--- src/rtl/cfg_loader_pkg.sv ---
// cfg_loader_pkg: shared types and defaults for the serial configuration loader.
//   cfg_loader_state_t     - loader FSM states
//   CFG_LEN_WIDTH_DEFAULT  - default width of the frame-length header
//   state_in_frame()       - true while header/payload bits are still expected
package cfg_loader_pkg;

  localparam int CFG_LEN_WIDTH_DEFAULT = 16;

  typedef enum logic [2:0] {
    IDLE    = 3'd0,
    HEADER  = 3'd1,
    PAYLOAD = 3'd2,
    DRAIN   = 3'd3,
    WAIT_CS = 3'd4
  } cfg_loader_state_t;

  // A frame ending in either of these states is incomplete.
  function automatic logic state_in_frame(cfg_loader_state_t s);
    return (s == HEADER) || (s == PAYLOAD);
  endfunction

endpackage

--- src/rtl/axi_stream_if.sv ---
// axi_stream_if: minimal AXI4-Stream bundle.
//   tdata  - payload, DATA_W bits
//   tvalid - source has a beat
//   tready - sink accepts the beat
//   tlast  - final beat of the packet
interface axi_stream_if #(
  parameter int DATA_W = 1
);
  logic [DATA_W-1:0] tdata;
  logic              tvalid;
  logic              tready;
  logic              tlast;

  modport master (output tdata, output tvalid, output tlast, input  tready);
  modport slave  (input  tdata, input  tvalid, input  tlast, output tready);
endinterface

--- src/rtl/cfg_serial_loader_bit_fifo.sv ---
// bit_fifo: small synchronous FIFO for the loader payload path.
//   clk, rst   - clock, synchronous active-high reset (pointers/count only)
//   flush      - discard all entries
//   push/push_data - write request and entry ({last, data})
//   pop        - read request; head advances on the next edge
//   head       - current oldest entry (registered storage, no input bypass)
//   full/empty - occupancy flags
// A push while full is accepted only when a pop happens in the same cycle.
module bit_fifo #(
  parameter int DEPTH = 8,
  parameter int WIDTH = 2
) (
  input  logic             clk,
  input  logic             rst,
  input  logic             flush,
  input  logic             push,
  input  logic [WIDTH-1:0] push_data,
  input  logic             pop,
  output logic [WIDTH-1:0] head,
  output logic             full,
  output logic             empty
);

  localparam int AW = (DEPTH > 1) ? $clog2(DEPTH) : 1;

  logic [WIDTH-1:0] mem [DEPTH];
  logic [AW-1:0]    wr_ptr;
  logic [AW-1:0]    rd_ptr;
  logic [AW:0]      count;
  logic             do_push;
  logic             do_pop;

  assign empty   = (count == '0);
  assign full    = (count == (AW+1)'(DEPTH));
  assign do_pop  = pop & ~empty;
  assign do_push = push & (~full | do_pop);
  assign head    = mem[rd_ptr];

  always_ff @(posedge clk) begin
    if (rst || flush) begin
      wr_ptr <= '0;
      rd_ptr <= '0;
      count  <= '0;
    end else begin
      if (do_push) wr_ptr <= wr_ptr + 1'b1;
      if (do_pop)  rd_ptr <= rd_ptr + 1'b1;
      case ({do_push, do_pop})
        2'b10:   count <= count + 1'b1;
        2'b01:   count <= count - 1'b1;
        default: count <= count;
      endcase
    end
  end

  always_ff @(posedge clk) begin
    if (do_push) mem[wr_ptr] <= push_data;
  end

endmodule

--- src/rtl/cfg_serial_loader.sv ---
// cfg_serial_loader: serial configuration front end.
//   clk, rst       - system clock, synchronous active-high reset
//   pin_sclk       - external serial clock (async), data taken on its rising edge
//   pin_sdata      - external serial data
//   pin_cs_n       - frame select, active-low
//   cfg            - high from header accept until the cycle after done
//   cfg_bitstream  - 1-bit AXI stream of payload bits, tlast on the final bit
//   busy           - FSM not idle
//   done           - one-cycle pulse on final beat accepted (or empty frame)
//   err_overrun    - sticky: a payload bit was dropped on a full FIFO
//   err_abort      - sticky: frame ended early by cs_n
// Frames are a LEN_WIDTH-bit length header (MSB first) followed by that many
// payload bits. sclk must be no faster than clk/4.
module cfg_serial_loader
  import cfg_loader_pkg::*;
#(
  parameter int LEN_WIDTH   = CFG_LEN_WIDTH_DEFAULT,
  parameter int FIFO_DEPTH  = 8,
  parameter int SYNC_STAGES = 2
) (
  input  logic         clk,
  input  logic         rst,
  input  logic         pin_sclk,
  input  logic         pin_sdata,
  input  logic         pin_cs_n,
  output logic         cfg,
  axi_stream_if.master cfg_bitstream,
  output logic         busy,
  output logic         done,
  output logic         err_overrun,
  output logic         err_abort
);

  localparam int HDR_CW = $clog2(LEN_WIDTH + 1);
  localparam logic [HDR_CW-1:0] HDR_LAST = HDR_CW'(LEN_WIDTH - 1);

  cfg_loader_state_t state, state_nxt;

  logic [SYNC_STAGES-1:0] sclk_sync;
  logic [SYNC_STAGES-1:0] cs_sync;
  logic [SYNC_STAGES-1:0] sdata_sync;
  logic                   sclk_prev;
  logic                   cs_prev;

  logic                   sclk_s;
  logic                   cs_s;
  logic                   sdata_s;
  logic                   sample;
  logic                   cs_fall;

  logic [HDR_CW-1:0]      hdr_cnt;
  logic [LEN_WIDTH-1:0]   len_reg;
  logic [LEN_WIDTH-1:0]   len_next;
  logic [LEN_WIDTH-1:0]   bit_cnt;
  logic [LEN_WIDTH-1:0]   bit_cnt_inc;
  logic                   last_dropped;

  logic                   hdr_done;
  logic                   pay_sample;
  logic                   pay_last;
  logic                   overrun;
  logic                   abort;

  logic                   fifo_push;
  logic                   fifo_pop;
  logic [1:0]             fifo_head;
  logic                   fifo_full;
  logic                   fifo_empty;
  logic                   last_pop;

  // ---- pin synchronisers: control pins reset to their idle levels ----
  always_ff @(posedge clk) begin
    if (rst) begin
      sclk_sync <= '0;
      cs_sync   <= '1;
      sclk_prev <= 1'b0;
      cs_prev   <= 1'b1;
    end else begin
      sclk_sync[0] <= pin_sclk;
      cs_sync[0]   <= pin_cs_n;
      for (int i = 1; i < SYNC_STAGES; i++) begin
        sclk_sync[i] <= sclk_sync[i-1];
        cs_sync[i]   <= cs_sync[i-1];
      end
      sclk_prev <= sclk_s;
      cs_prev   <= cs_s;
    end
  end

  // Data follows the same depth as sclk so it lines up with the detected edge.
  always_ff @(posedge clk) begin
    sdata_sync[0] <= pin_sdata;
    for (int i = 1; i < SYNC_STAGES; i++) sdata_sync[i] <= sdata_sync[i-1];
  end

  assign sclk_s  = sclk_sync[SYNC_STAGES-1];
  assign cs_s    = cs_sync[SYNC_STAGES-1];
  assign sdata_s = sdata_sync[SYNC_STAGES-1];
  assign sample  = sclk_s & ~sclk_prev & ~cs_s;
  assign cs_fall = cs_prev & ~cs_s;

  // ---- frame decode ----
  assign len_next    = {len_reg[LEN_WIDTH-2:0], sdata_s};
  assign hdr_done    = (state == HEADER) && sample && (hdr_cnt == HDR_LAST);
  assign pay_sample  = (state == PAYLOAD) && sample;
  assign bit_cnt_inc = bit_cnt + 1'b1;
  assign pay_last    = (bit_cnt_inc == len_reg);

  // A pop in the same cycle frees a slot, so only a stalled full FIFO drops.
  assign fifo_pop  = ~fifo_empty & cfg_bitstream.tready;
  assign overrun   = pay_sample & fifo_full & ~fifo_pop;
  assign fifo_push = pay_sample & ~overrun;
  assign last_pop  = fifo_pop & fifo_head[1];

  // With the last bit dropped, tlast can never appear; cs_n rising ends it.
  assign abort = cs_s & (state_in_frame(state) || ((state == DRAIN) && last_dropped));

  // ---- state register ----
  always_ff @(posedge clk) begin
    if (rst) state <= IDLE;
    else     state <= state_nxt;
  end

  // ---- next-state logic ----
  always_comb begin
    state_nxt = state;
    case (state)
      IDLE: begin
        if (cs_fall) state_nxt = HEADER;
      end
      HEADER: begin
        if (abort)         state_nxt = IDLE;
        else if (hdr_done) state_nxt = (len_next == '0) ? WAIT_CS : PAYLOAD;
      end
      PAYLOAD: begin
        if (abort)                      state_nxt = IDLE;
        else if (pay_sample && pay_last) state_nxt = DRAIN;
      end
      DRAIN: begin
        if (last_pop)   state_nxt = WAIT_CS;
        else if (abort) state_nxt = IDLE;
      end
      WAIT_CS: begin
        if (cs_s) state_nxt = IDLE;
      end
      default: state_nxt = IDLE;
    endcase
  end

  // ---- outputs ----
  always_comb begin
    busy = (state != IDLE);
    cfg  = (state == PAYLOAD) || (state == DRAIN);
    done = 1'b0;
    case (state)
      HEADER:  done = hdr_done && (len_next == '0);
      DRAIN:   done = last_pop;
      default: done = 1'b0;
    endcase
  end

  // ---- counters and sticky flags ----
  always_ff @(posedge clk) begin
    if (rst) begin
      hdr_cnt      <= '0;
      bit_cnt      <= '0;
      last_dropped <= 1'b0;
      err_overrun  <= 1'b0;
      err_abort    <= 1'b0;
    end else begin
      if ((state == IDLE) && cs_fall) begin
        hdr_cnt      <= '0;
        bit_cnt      <= '0;
        last_dropped <= 1'b0;
        err_overrun  <= 1'b0;
        err_abort    <= 1'b0;
      end
      if ((state == HEADER) && sample) hdr_cnt <= hdr_cnt + 1'b1;
      // The bit counter advances even for a dropped bit so the frame length holds.
      if (pay_sample) begin
        bit_cnt <= bit_cnt_inc;
        if (overrun) begin
          err_overrun <= 1'b1;
          if (pay_last) last_dropped <= 1'b1;
        end
      end
      if (abort) err_abort <= 1'b1;
    end
  end

  // Header shift register is fully reloaded each frame, so no reset needed.
  always_ff @(posedge clk) begin
    if ((state == HEADER) && sample) len_reg <= len_next;
  end

  // ---- payload FIFO and stream output ----
  bit_fifo #(
    .DEPTH (FIFO_DEPTH),
    .WIDTH (2)
  ) u_bit_fifo (
    .clk       (clk),
    .rst       (rst),
    .flush     (abort),
    .push      (fifo_push),
    .push_data ({pay_last, sdata_s}),
    .pop       (fifo_pop),
    .head      (fifo_head),
    .full      (fifo_full),
    .empty     (fifo_empty)
  );

  // Head is masked while empty so stale storage never shows on tdata/tlast.
  always_comb begin
    cfg_bitstream.tvalid   = ~fifo_empty;
    cfg_bitstream.tdata    = '0;
    cfg_bitstream.tdata[0] = ~fifo_empty & fifo_head[0];
    cfg_bitstream.tlast    = ~fifo_empty & fifo_head[1];
  end

endmodule

--- src/flat_wrapper.sv ---
// flat-port wrapper written by rule: the top's interface ports become plain ports
module cfg_serial_loader_flat import cfg_loader_pkg::*;
#(
  parameter int LEN_WIDTH   = CFG_LEN_WIDTH_DEFAULT,
  parameter int FIFO_DEPTH  = 8,
  parameter int SYNC_STAGES = 2
)
  (clk, rst, pin_sclk, pin_sdata, pin_cs_n, cfg, busy, done, err_overrun, err_abort, cfg_bitstream_tdata, cfg_bitstream_tvalid, cfg_bitstream_tlast, cfg_bitstream_tready);
  axi_stream_if #(.DATA_W(1)) cfg_bitstream_i ();
  input  logic clk;
  input  logic rst;
  input  logic pin_sclk;
  input  logic pin_sdata;
  input  logic pin_cs_n;
  output logic cfg;
  output logic busy;
  output logic done;
  output logic err_overrun;
  output logic err_abort;
  output wire logic [$bits(cfg_bitstream_i.tdata)-1:0] cfg_bitstream_tdata;
  output wire logic [$bits(cfg_bitstream_i.tvalid)-1:0] cfg_bitstream_tvalid;
  output wire logic [$bits(cfg_bitstream_i.tlast)-1:0] cfg_bitstream_tlast;
  input wire logic [$bits(cfg_bitstream_i.tready)-1:0] cfg_bitstream_tready;
  assign cfg_bitstream_tdata = cfg_bitstream_i.tdata;
  assign cfg_bitstream_tvalid = cfg_bitstream_i.tvalid;
  assign cfg_bitstream_tlast = cfg_bitstream_i.tlast;
  assign cfg_bitstream_i.tready = cfg_bitstream_tready;
  cfg_serial_loader #(.LEN_WIDTH(LEN_WIDTH), .FIFO_DEPTH(FIFO_DEPTH), .SYNC_STAGES(SYNC_STAGES)) u_core (.clk(clk), .rst(rst), .pin_sclk(pin_sclk), .pin_sdata(pin_sdata), .pin_cs_n(pin_cs_n), .cfg(cfg), .cfg_bitstream(cfg_bitstream_i), .busy(busy), .done(done), .err_overrun(err_overrun), .err_abort(err_abort));
endmodule
--- config.mk ---
export PLATFORM = asap7
export DESIGN_NAME = cfg_serial_loader_flat
export DESIGN_NICKNAME = d
export VERILOG_FILES = /design/src/rtl/cfg_loader_pkg.sv /design/src/rtl/axi_stream_if.sv /design/src/rtl/cfg_serial_loader_bit_fifo.sv /design/src/rtl/cfg_serial_loader.sv /design/src/flat_wrapper.sv
export SDC_FILE = /design/constraint.sdc
export NUM_CORES = 1
export LEC_CHECK = 0
export BUFFER_PORTS_ARGS = -buffer_cell BUFx2_ASAP7_75t_R
export CAP_MARGIN = 20
export CORE_MARGIN = 1
export CORE_UTILIZATION = 62
export CORNER = TC
export CTS_BUF_LIST = BUFx16f_ASAP7_75t_R
export DETAILED_ROUTE_END_ITERATION = 6
export PLACE_DENSITY = 0.91
export SETUP_SLACK_MARGIN = 20.0
export SYNTH_ARGS = -nofsm -noshare
export SYNTH_HDL_FRONTEND = slang
export SYNTH_SLANG_ARGS = --single-unit
--- constraint.sdc ---
# times in ps, capacitances in fF
create_clock -name clk -period 430 [get_ports clk]
set_input_delay 21.5 -clock clk [delete_from_list [all_inputs] [get_ports clk]]
set_output_delay 21.5 -clock clk [all_outputs]
set_load 5 [all_outputs]
# After elaboration in Yosys (flattened, before gate mapping)
# Memories as Yosys holds them, arrays and structs flattened. A register that Yosys moved wholly into a read port is not among the register bits.
# Cells that the tools add are included.
[totals]
n_memories = 1
word_cells = 105
out_inout_bits = 8
ramBits = 16
regBits = 61
input_bits = 6
[op_classes]
n_eq_ne = 14
n_mux = 29
n_addsub = 6
n_reduce_logical = 20
bitwise = 20
[memory_table]
columns = ["name", "depth", "width", "rd", "rd_clocked_by_memory_dff", "write_ports", "line", "text"]
rows = [
  ["u_core.u_bit_fifo.mem", 8, 2, 1, 1, 1, "cfg_serial_loader_bit_fifo.sv:26", "logic [WIDTH-1:0] mem [DEPTH];"],
]
[op_table]
columns = ["op", "count"]
rows = [
  ["3-bit two-way mux", 11],
  ["16-bit two-way mux", 2],
  ["16-bit by 1-bit adder with 16-bit output, second input constant", 1],
  ["16-bit == test", 1],
  ["16-bit logical NOT", 1],
  ["3-bit case mux with 5 select lines", 1],
  ["1-bit bitwise AND", 13],
  ["1-bit two-way mux", 11],
  ["5-bit two-way mux", 2],
  ["4-bit case mux with 2 select lines", 1],
  ["2-bit nonzero test", 4],
  ["1-bit logical AND", 7],
  ["3-bit by 1-bit adder with 3-bit output, second input constant", 2],
  ["3-bit by 2-bit == test with 1-bit output, second input constant", 2],
  ["3-bit by 2-bit != test with 1-bit output, second input constant", 2],
  ["1-bit inverter", 6],
  ["5-bit by 1-bit adder with 5-bit output, second input constant", 1],
  ["5-bit by 4-bit == test with 1-bit output, second input constant", 1],
  ["5-bit AND reduction", 1],
  ["4-bit by 1-bit adder with 4-bit output, second input constant", 1],
  ["4-bit == test, second input constant", 1],
  ["4-bit logical NOT", 1],
  ["1-bit logical OR", 4],
  ["2-bit by 1-bit != test with 1-bit output, second input constant", 2],
  ["other kinds (10)", 10],
]

# Logic depth before layout (Yosys ltp)
# Gate-level depths: netlist of run 1.
[logic_depth]
depth_word = 11
mapped_depth = 11
mapped_depth_nobuf = 9

# Hierarchy
# Synthesis of run 1 repeated with hierarchy kept, for this count alone.
[unflattened]
cells_unflattened = 527
hier_area_um2 = 67.126
[by_module_without_submodules]
columns = ["mod", "n_inst", "cells_each", "area_per_inst_um2", "seq_area_each_um2"]
rows = [
  ["cfg_serial_loader", 1, 345, 44.017, 14.872],
  ["bit_fifo", 1, 182, 23.109, 8.456],
]

# Least setup slack after synthesis of run 1
# OpenSTA, ideal clock, no wires.
[synth_path]
path_kind = "register to register"
start = "reg u_core.bit_cnt[1]"
end = "reg u_core.last_dropped"
stages_incl_launch_ff = 12
setup_slack_ps = 44.0
setup_ps = 17.3
required_ps = 412.7
n_path_buf = 3
t_arrival_ps = 368.7
synth_period_minus_slack_ps = 386.0
cell_sequence = "DFFHQNx1 -> BUFx6f -> OR4x2 -> OR4x1 -> BUFx2 -> NOR2x1 -> XNOR2x2 -> OR5x1 -> NOR2x1 -> BUFx6f -> AO21x1 -> AND2x2"
[synth_via]
elab_chain_len = 5
[synth_lines]
columns = ["element", "line", "text"]
rows = [
  ["start, declared", "cfg_serial_loader.sv:54", "logic [LEN_WIDTH-1:0] bit_cnt;"],
  ["start signal, assigned", "cfg_serial_loader.sv:181", "bit_cnt <= bit_cnt_inc;"],
  ["16-bit by 1-bit adder with 16-bit output", "cfg_serial_loader.sv:106", "assign bit_cnt_inc = bit_cnt + 1'b1;"],
  ["16-bit == test", "cfg_serial_loader.sv:107", "assign pay_last = (bit_cnt_inc == len_reg);"],
  ["1-bit two-way mux", "cfg_serial_loader.sv:184", "if (pay_last) last_dropped <= 1'b1;"],
  ["1-bit two-way mux", "cfg_serial_loader.sv:182", "if (overrun) begin"],
  ["1-bit two-way mux", "cfg_serial_loader.sv:180", "if (pay_sample) begin"],
  ["end signal, assigned", "cfg_serial_loader.sv:167", "last_dropped <= 1'b0;"],
  ["end signal, assigned", "cfg_serial_loader.sv:174", "last_dropped <= 1'b0;"],
  ["end signal, assigned", "cfg_serial_loader.sv:184", ""],
  ["end, declared", "cfg_serial_loader.sv:56", "logic last_dropped;"],
]
# Every way passes these cells.
# A chain may end at the register's enable or synchronous reset.

# Final worst setup path of run 1
[layout_path]
start = "reg u_core.bit_cnt[4]"
end = "mem u_core.u_bit_fifo.mem[5][1]"
[layout_via]
elab_chain_len = 2
[layout_lines]
columns = ["element", "line"]
rows = [
  ["16-bit by 1-bit adder with 16-bit output", "cfg_serial_loader.sv:106"],
  ["16-bit == test", "cfg_serial_loader.sv:107"],
  ["end, declared", "cfg_serial_loader_bit_fifo.sv:26"],
]
# Every way passes these cells.

==> results of run 1 <==
[per-layer routing]
| layer | part of all wire (%) | global-route usage, % | vias to the layer above |
|---|---|---|---|
| M7 | 0 | 0 | - |
| M6 | 0 | 0 | 0 |
| M5 | 1.8 | 2.26 | 0 |
| M4 | 7.6 | 2.56 | 28 |
| M3 | 53 | 21.3 | 225 |
| M2 | 37 | 21.0 | 2272 |
| M1 | - | - | 1655 |
[metrics by stage]
stage | cell area, sq um | power, uW | hold slack (ps) | setup slack [ps] | instances
after floorplan | 61.5 | 375 | 10.9 | 44.0 | 483
after global placement | 63.5 | 390 | 27.3 | 38.3 | 555
after detailed placement | 63.5 | 392 | 27.4 | 28.0 | 555
after CTS | 67.2 | 633 | 9.45 | 33.9 | 575
after global routing | 67.2 | 647 | 6.92 | 21.8 | 575
final | 67.2 | 632 | 8.61 | 29.9 | 575
[critical path: cells and delay by family (launching register included)]
kind            cells  cell delay (ps)
compound gates      1               23
xor+xnor            1               40
buf+inv             1               31
flops               1               68
simple gates        5              222
[cells by family after synthesis]
| group | share of synthesized area, % |
|---|---|
| adder cells (fa/ha/maj) | 0.664 |
| XOR/XNOR | 6.31 |
| AND/OR/NAND/NOR | 27.0 |
| buffers and inverters | 6.83 |
| AO/OA/AOI/OAI | 21.2 |
| flip-flops | 37.9 |
[synthesized netlist by cell type (all sizes together) (3+ instances only)]
library cell  count  area, sq um
AND2             25         2.19
AND3             25         2.19
AND4              6        0.612
AO21             28         2.46
AOI21            23         2.68
AOI211            3        0.525
BUF              24         2.01
DFFHQN           80         23.3
INV              50         2.19
NAND2            45         3.94
NOR2             24         2.10
OA21             48         4.90
OA211             7        0.816
OAI21             4        0.467
OR2               5        0.437
OR3              33         2.89
OR4              12         1.25
OR5               4        0.467
XNOR2            17         2.76
XOR2              7         1.12
[layout make-up]
type / count / area, sq um
Multi-Input combinational cell: 329 / 34.0
Fill cell: 438 / 28.9
Sequential cell: 80 / 23.3
Clock buffer: 9 / 2.89
Timing Repair Buffer: 28 / 2.20
Inverter: 50 / 2.19
Tap cell: 72 / 2.10
Clock inverter: 7 / 0.496
[where the power goes]
part           total, uW  internal [uW]  switching [uW]
Clock                243            149            94.1
Combinational        124           54.8            69.6
Sequential           264            246            18.7
Total                632            450             182
[worst paths after layout]
check	cells after the start	to	slack [ps]
max	8	u_core.u_bit_fifo.mem[5][1]	30
max reg2reg	8	u_core.u_bit_fifo.mem[5][1]	30
min reg2reg	1	u_core.sdata_sync[1]	42
min	3	u_core.sdata_sync[0]	9
==> flow_metrics.tcl, run 1 <==
set metrics [dict create \
    status "complete, no violations" \
    areaGrowthSynthToFinish_pct 9.22 \
    power.leakage_uw 0.0678 \
    worstMarginPinSlew_ps 130 \
    ys.flop_type "DFFHQNx1" \
    dr.first_iter.drc_count 97 \
    die_area_sq_um 143 \
    fmax_mhz 2500 \
    wl_m4_microns 81 \
    grt_pass1_wl_microns 1800 \
    root_buffer "BUFx16f" \
    htreeDepth 3 \
    cp_cell_sequence "OR4x1, OR4x1, NOR2x1, XNOR2x2, OR5x1, NOR2x1, BUFx3, OA21x2" \
    slowest_stage "DFFHQNx1" \
    grt_max_degree 25 \
    critPathLaunchType "flop" \
    min_period_over_period_pct 93.1 \
    yosysSeqAreaShare_pct 37.9 \
    grt_pass1_vias 4030 \
    ctsResizeCount 0 \
    layout_common_cells "DFFHQNx1 (80), INVx1 (52), OA21x2 (48), NAND2x1 (45), OR3x1 (33)" \
    final_antenna_net_count 0 \
    cts.clk_slew.worst_paths_ps 12 \
    irDropWorstVdd_v 0.00520 \
    cp.required_ps 464 \
    maxCapViolations 0 \
    synthCells 483 \
    p_per_area_nw_per_um2 9410 \
    slew_headroom_pct 59.5 \
    cp_data_arrival_time_ps 435 \
    diodes 0 \
    grt_usage_pct 9.75 \
    gp_congestion 0.572 \
    crit_type "flop to flop" \
    viasPerCell 7.27 \
    clkSinkCount 80 \
    syn_area_sq_um 61.5 \
    clock_latency_ps 49 \
    start_util_pct 64.0 \
    setup_violations 0 \
    hold_start "pin_sdata" \
    hpwl_microns 764 \
    drcViolationCount 0 \
    io_pins 14 \
    clockBufferDepth 2 \
    holdCritPathClass "input port to flop" \
    dr_wl_m3_microns 567 \
    num_rows 36 \
    dr_total_vias 4180 \
    avgSynthCellArea_sq_um 0.127 \
    clock_skew_ps 4.32 \
    period_needed_ps 400 \
    dr.pass1.iters 3 \
    path_max_fanout 8 \
    synth_fp_nets 491 \
    yosys_register_bits 80 \
    core-area_sq_um 96.1 \
    crit_start "u_core.bit_cnt[4]" \
    hold_buffers 4 \
    final_util_pct 69.9 \
    rsz0062_at_grt "no" \
    maxSlewViolCount 0 \
    cts_tree "built" \
    wl_m2_microns 393 \
    cp-end-kind "flop" \
    wl_microns 1060 \
    routedWlPerCell_microns 1.85 \
    gr-total-overflow 0 \
    cts_buffers 9 \
    finalSetupTns_ps 0 \
    fin_nets 506 \
    fp.dieW_microns 12.0 \
    final_common_cell "DFFHQNx1" \
    cts_setup_buffers 0 \
    reg2reg_from "u_core.bit_cnt[4]" \
    portBuffers 13 \
    netlist-cell-type-count 33 \
    chipHeight_microns 12.0 \
    drive_gt1_share_pct 30.4 \
    async_flop_share_pct 0 \
    critPathMaxStageDelay_ps 68 \
    hold_viol 0 \
    yosys_warnings 1 \
]
Note: power is estimated with default switching activity, not from simulation.
==> run 2: changes to the inputs <==
--- a/config.mk
+++ b/config.mk
@@ -5,6 +5,7 @@
 export SDC_FILE = /design/constraint.sdc
 export NUM_CORES = 1
 export LEC_CHECK = 0
+export ABC_AREA = 1
 export BUFFER_PORTS_ARGS = -buffer_cell BUFx2_ASAP7_75t_R
 export CAP_MARGIN = 20
 export CORE_MARGIN = 1
==> flow_metrics.tcl, run 2 <==
set metrics [dict create \
    rsz0062_at_grt "no" \
    maxSlewViolCount 0 \
    layout_common_cells "DFFHQNx1 (80), INVx1 (79), NOR2x1 (64), AO21x1 (57), NAND2x1 (38)" \
    gr-total-overflow 0 \
    clock_skew_ps 4.21 \
    die_area_sq_um 149 \
    reg2reg_from "u_core.bit_cnt[0]" \
    clock_latency_ps 48 \
    synth_compound_area_share_pct 21.3 \
    finalSetupTns_ps 0 \
    p_int_uw 500 \
    critPathBufInv 2 \
    switching_share_pct 29.4 \
    holdCritPathClass "input port to flop" \
    hold_viol 0 \
    chipHeight_microns 12.2 \
    power_frac_seq_pct 40.0 \
    ys.flop_type "DFFHQNx1" \
    p_switching_uw 208 \
    ctsResizeCount 0 \
    grt_pass1_vias 4379 \
    routedWlPerCell_microns 1.84 \
    synth-simple-area-share_pct 32.0 \
    grt_max_degree 28 \
    clockBufferDepth 2 \
    viasPerCell 6.99 \
    clockPowerShare_pct 38.4 \
    synth_fp_nets 534 \
    cp-end-kind "output pin" \
    critPathMaxStageDelay_ps 77 \
    slew_headroom_pct 62.0 \
    avgSynthCellArea_sq_um 0.123 \
    cts_tree "built" \
    seq_area_sq_um 23.3 \
    p_total_uw 709 \
    num_rows 37 \
    worstMarginPinSlew_ps 122 \
    synth_area_leaders "DFFHQNx1 (36%), NOR2x1 (8.7%), AO21x1 (7.7%)" \
    cts.clk_slew.worst_paths_ps 11 \
    grt_usage_pct 9.81 \
    cts_setup_buffers 0 \
    path_max_fanout 9 \
    cp_data_arrival_time_ps 354 \
    portBuffers 13 \
    synthCells 526 \
    htreeDepth 3 \
    yosysMostFrequentCell "DFFHQNx1" \
    maxCapViolations 0 \
    synth-adder-area-share_pct 0.632 \
    yosys_register_bits 80 \
    cp_cell_sequence "INVx1, AO21x1, AO21x1, AO21x1, NAND2x1, AND4x1, AO21x1, BUFx2" \
    period_needed_ps 375 \
    synth_top_area_share_pct 36.1 \
    yosys_warnings 1 \
    yosysTopAreaCell "DFFHQNx1" \
    dr_wl_m3_microns 624 \
    power.leakage_uw 0.0663 \
    fin_nets 554 \
    pwr-share-comb_pct 21.5 \
    cpMostUsedCell "AO21x1" \
    hpwl_microns 832 \
    nFillCells 434 \
    r2r-end "u_core.state[0]" \
    wl_microns 1150 \
    root_buffer "BUFx16f" \
    cp.required_ps 409 \
    final_common_cell "DFFHQNx1" \
    drcViolationCount 0 \
    grt_pass1_wl_microns 1930 \
    r2r_slack_ps 62 \
    synth_comb_area_leader "simple AND/OR/NAND/NOR gates" \
    io_pins 14 \
    synth_xor_xnor_area_share_pct 3.25 \
    crit_family "compound AO/OA/AOI/OAI gates" \
    setup_violations 0 \
    gp_congestion 0.556 \
    dr_total_vias 4363 \
    irDropWorstVdd_v 0.00524 \
    hold_start "pin_sdata" \
    dr.pass1.iters 3 \
    wl_m2_microns 409 \
    status "complete, no violations" \
    fmax_mhz 2670 \
    wl_m4_microns 89 \
    drive_gt1_share_pct 20.2 \
    yosysSeqAreaShare_pct 36.1 \
    critPathLaunchType "flop" \
    p_per_area_nw_per_um2 9920 \
    cts_buffers 9 \
    min_period_over_period_pct 87.2 \
    core-area_sq_um 101 \
    syn_area_sq_um 64.5 \
    fp.dieW_microns 12.2 \
    diodes 0 \
    clkSinkCount 80 \
    crit_type "flop to output pin" \
    async_flop_share_pct 0 \
    reg2regPathDepth 12 \
    start_util_pct 63.6 \
    dr.first_iter.drc_count 64 \
    final_antenna_net_count 0 \
    synthTopCellsByCount "DFFHQNx1 (80), INVx1 (78), NOR2x1 (64)" \
    holdPathStages 3 \
    areaGrowthSynthToFinish_pct 10.6 \
    netlist-cell-type-count 35 \
    slowest_stage "DFFHQNx1" \
    multi_input_area_sq_um 36.9 \
    whs_endpoint "u_core.sdata_sync[0]" \
]
## run 2: cell types whose count changed after synthesis, sizes merged, moves of 12 or more
cell	before	now
OA21	48	9
NOR2	24	71
INV	50	79
OR3	33	9
XNOR2	17	1
OAI21	4	23
NAND3	0	12
AO21	28	63
BUF	24	12
## run 2: layout make-up
| class | count | area share, % |
|---|---|---|
| clock inverters | 4 | 0.674 |
| well taps | 74 | 3.02 |
| clock buffers | 11 | 4.94 |
| flip-flops and latches | 80 | 32.7 |
| repair buffers | 21 | 2.20 |
| inverters | 79 | 4.86 |
| multi-input cells | 355 | 51.6 |
## run 2: per-layer routing
layer | part of all wire (%) | GRT usage [%]
M7 | 0 | 0
M6 | 0 | 0
M5 | 2.2 | 2.74
M4 | 7.8 | 1.58
M3 | 54 | 22.6
M2 | 36 | 20.3
## run 2: power by group through the flow
stage / Clock (uW) / Sequential [uW] / Combinational [uW]
3_5_place_dp: 0 / 288 / 150
3_3_place_gp: 0 / 288 / 147
5_1_grt: 281 / 285 / 159
4_1_cts: 273 / 283 / 152
2_1_floorplan: 0 / 280 / 138
6_report: 272 / 284 / 153
## run 2: worst reg2reg max path: stages, from the launching register on
cell and delay [ps]:
DFFHQNx1 71, NOR2x2 44, NAND2x2 38, NOR2x2 32, NAND3x2 29, NOR2x2 22
OAI21x1 22, NAND2x1 14, NOR2x1 13, NAND2x1 15, NOR2x2 24, AOI21x1 16
AOI21x1 13
## run 2: worst max path at each step
stage,slack (ps),cells after the start,endpoint
detailed placement,60,12,u_core.state[0]
CTS,58,8,done
global route,43,12,u_core.last_dropped
global placement,69,12,u_core.state[0]
floorplan,35,12,u_core.u_bit_fifo.count[3]
finish,55,8,done
## run 2: kinds of logic (layout without fill, tap and decap cells)
| logic type | count (synthesis) | count (layout) |
|---|---|---|
| compound gates | 131 | 131 |
| buf+inv | 91 | 115 |
| xor+xnor | 13 | 13 |
| simple gates | 209 | 209 |
| flops | 80 | 80 |
| fa+ha+maj | 2 | 2 |
## run 2: per-stage QoR
stage	hold WS, ps	instance area, sq um	cells	util [%]	setup WS [ps]
2_1_floorplan	10.9	64.5	526	-	35.2
3_3_place_gp	27.3	67.0	604	66.1	69.4
3_5_place_dp	27.2	67.0	604	66.1	60.1
4_1_cts	10.5	71.4	624	70.4	57.5
5_1_grt	10.3	71.4	624	70.4	43.3
6_report	11.4	71.4	624	70.4	54.8
## run 2: what timing repair did
| item | CTS | global route |
|---|---|---|
| setup endpoints to repair | 0 | 0 |
| hold buffers | 5 | 0 |
| endpoints found under the hold margin | 7 | 0 |
==> run 3: changes to the inputs <==
--- a/config.mk
+++ b/config.mk
@@ -5,15 +5,14 @@
 export SDC_FILE = /design/constraint.sdc
 export NUM_CORES = 1
 export LEC_CHECK = 0
-export ABC_AREA = 1
 export BUFFER_PORTS_ARGS = -buffer_cell BUFx2_ASAP7_75t_R
 export CAP_MARGIN = 20
 export CORE_MARGIN = 1
-export CORE_UTILIZATION = 62
+export CORE_UTILIZATION = 53
 export CORNER = TC
 export CTS_BUF_LIST = BUFx16f_ASAP7_75t_R
 export DETAILED_ROUTE_END_ITERATION = 6
-export PLACE_DENSITY = 0.91
+export PLACE_DENSITY = 0.81
 export SETUP_SLACK_MARGIN = 20.0
 export SYNTH_ARGS = -nofsm -noshare
 export SYNTH_HDL_FRONTEND = slang
==> flow_metrics.tcl, run 3 (synthesis gave the netlist of run 1 again) <==
set metrics [dict create \
    cp.required_ps 464 \
    routedWlPerCell_microns 1.83 \
    holdPathStages 3 \
    htreeDepth 3 \
    diodes 0 \
    fin_ws_ps 36.8 \
    wl_microns 1060 \
    power.leakage_uw 0.0675 \
    reg2reg_from "u_core.bit_cnt[2]" \
    fp.dieW_microns 12.8 \
    maxSlewViolCount 0 \
    cts_tree "built" \
    slew_headroom_pct 58.2 \
    layout_common_cells "DFFHQNx1 (80), INVx1 (51), OA21x2 (48), NAND2x1 (45), OR3x1 (33)" \
    start_util_pct 54.6 \
    drive_gt1_share_pct 30.3 \
    num_rows 39 \
    finalSetupTns_ps 0 \
    crit_type "flop to flop" \
    p_per_area_nw_per_um2 9510 \
    wl_m4_microns 81 \
    hold_viol 0 \
    maxCapViolations 0 \
    areaGrowthSynthToFinish_pct 9.37 \
    dr.first_iter.drc_count 83 \
    cp-end-kind "flop" \
    core-area_sq_um 113 \
    min_period_over_period_pct 91.4 \
    hold_start "pin_sdata" \
    clockBufferDepth 2 \
    io_pins 14 \
    critPathLaunchType "flop" \
    cts_buffers 9 \
    irDropWorstVdd_v 0.00690 \
    wl_m2_microns 398 \
    root_buffer "BUFx16f" \
    period_needed_ps 393 \
    grt_pass1_wl_microns 1800 \
    r2r-end "u_core.u_bit_fifo.mem[1][1]" \
    gp_congestion 0.548 \
    fmax_mhz 2540 \
    final_antenna_net_count 0 \
    path_max_fanout 8 \
    hold_ws_ps 10.1 \
    setup_violations 0 \
    grt_max_degree 25 \
    cp_data_arrival_time_ps 427 \
    cts.clk_slew.worst_paths_ps 12 \
    grt_usage_pct 8.34 \
    dr_wl_m3_microns 557 \
    worstMarginPinSlew_ps 134 \
    finish.instance_area_sq_um 67.2 \
    dp_worst_setup_slack_ps 38.5 \
    holdCritPathClass "input port to flop" \
    portBuffers 13 \
    clock_skew_ps 3.79 \
    hpwl_microns 758 \
    drcViolationCount 0 \
    dr.pass1.iters 2 \
    reg2regPathDepth 8 \
    place_area_sq_um 63.5 \
    fin_nets 504 \
    gr-total-overflow 0 \
    viasPerCell 7.19 \
    cts_setup_buffers 0 \
    rsz0062_at_grt "no" \
    clkSinkCount 80 \
    chipHeight_microns 12.8 \
    dr_total_vias 4164 \
    whs_endpoint "u_core.sdata_sync[0]" \
    final_common_cell "DFFHQNx1" \
    die_area_sq_um 163 \
    status "complete, no violations" \
    grt_pass1_vias 3983 \
    clock_latency_ps 48 \
    r2r_slack_ps 37 \
]
run 3: timing repair:
item / CTS / global route
gates resized for setup: 0 / 0
hold endpoints to repair: 3 / 0
hold buffers: 4 / 0
run 3: layout make-up:
class                   instances  area (sq um)
multi-input cells             329          34.0
fillers                       548          45.3
inverters                      50          2.19
clock inverters                 7         0.583
repair buffers                 26          2.03
flip-flops and latches         80          23.3
clock buffers                   9          2.89
well taps                      78          2.27
run 3: routing by layer:
layer | GRT usage (%) | vias to the layer above | part of all wire, %
M7 | 0 | - | 0
M6 | 0 | 0 | 0
M5 | 2.08 | 0 | 2.0
M4 | 2.91 | 17 | 7.7
M3 | 17.9 | 171 | 53
M2 | 17.6 | 2324 | 38
M1 | - | 1652 | -
run 3: worst max-delay path by stage:
stage | startpoint | end | cells after the start
final | u_core.bit_cnt[2] | u_core.u_bit_fifo.mem[1][1] | 8
after detailed placement | u_core.bit_cnt[2] | u_core.u_bit_fifo.mem[1][1] | 8
after global routing | u_core.bit_cnt[2] | u_core.u_bit_fifo.mem[0][1] | 9
after global placement | u_core.bit_cnt[2] | u_core.u_bit_fifo.mem[7][1] | 8
after CTS | u_core.bit_cnt[2] | u_core.u_bit_fifo.mem[1][1] | 8
after floorplan | u_core.bit_cnt[1] | u_core.last_dropped | 11
run 3: worst max-delay path, stage by stage (launching register included):
cell      delay [ps]
DFFHQNx1          70
OR4x2             62
OR4x2             60
OA211x2           38
OR3x1             28
OR4x1             40
NOR2x1            24
BUFx3             32
OA21x2            24
run 3: report_power, final:
part	internal [uW]	switching, uW	leakage [uW]
combinational	54.8	69.9	0.0449
sequential	246	18.3	0.0174
clock	151	99.6	0.00527
run 3: metrics by stage:
| step | cells | utilization, % | power [uW] |
|---|---|---|---|
| CTS | 579 | 59.7 | 641 |
| global route | 579 | 59.7 | 653 |
| detailed placement | 559 | 56.4 | 392 |
| finish | 579 | 59.7 | 639 |
| floorplan | 483 | - | 375 |
| global placement | 559 | 56.4 | 391 |
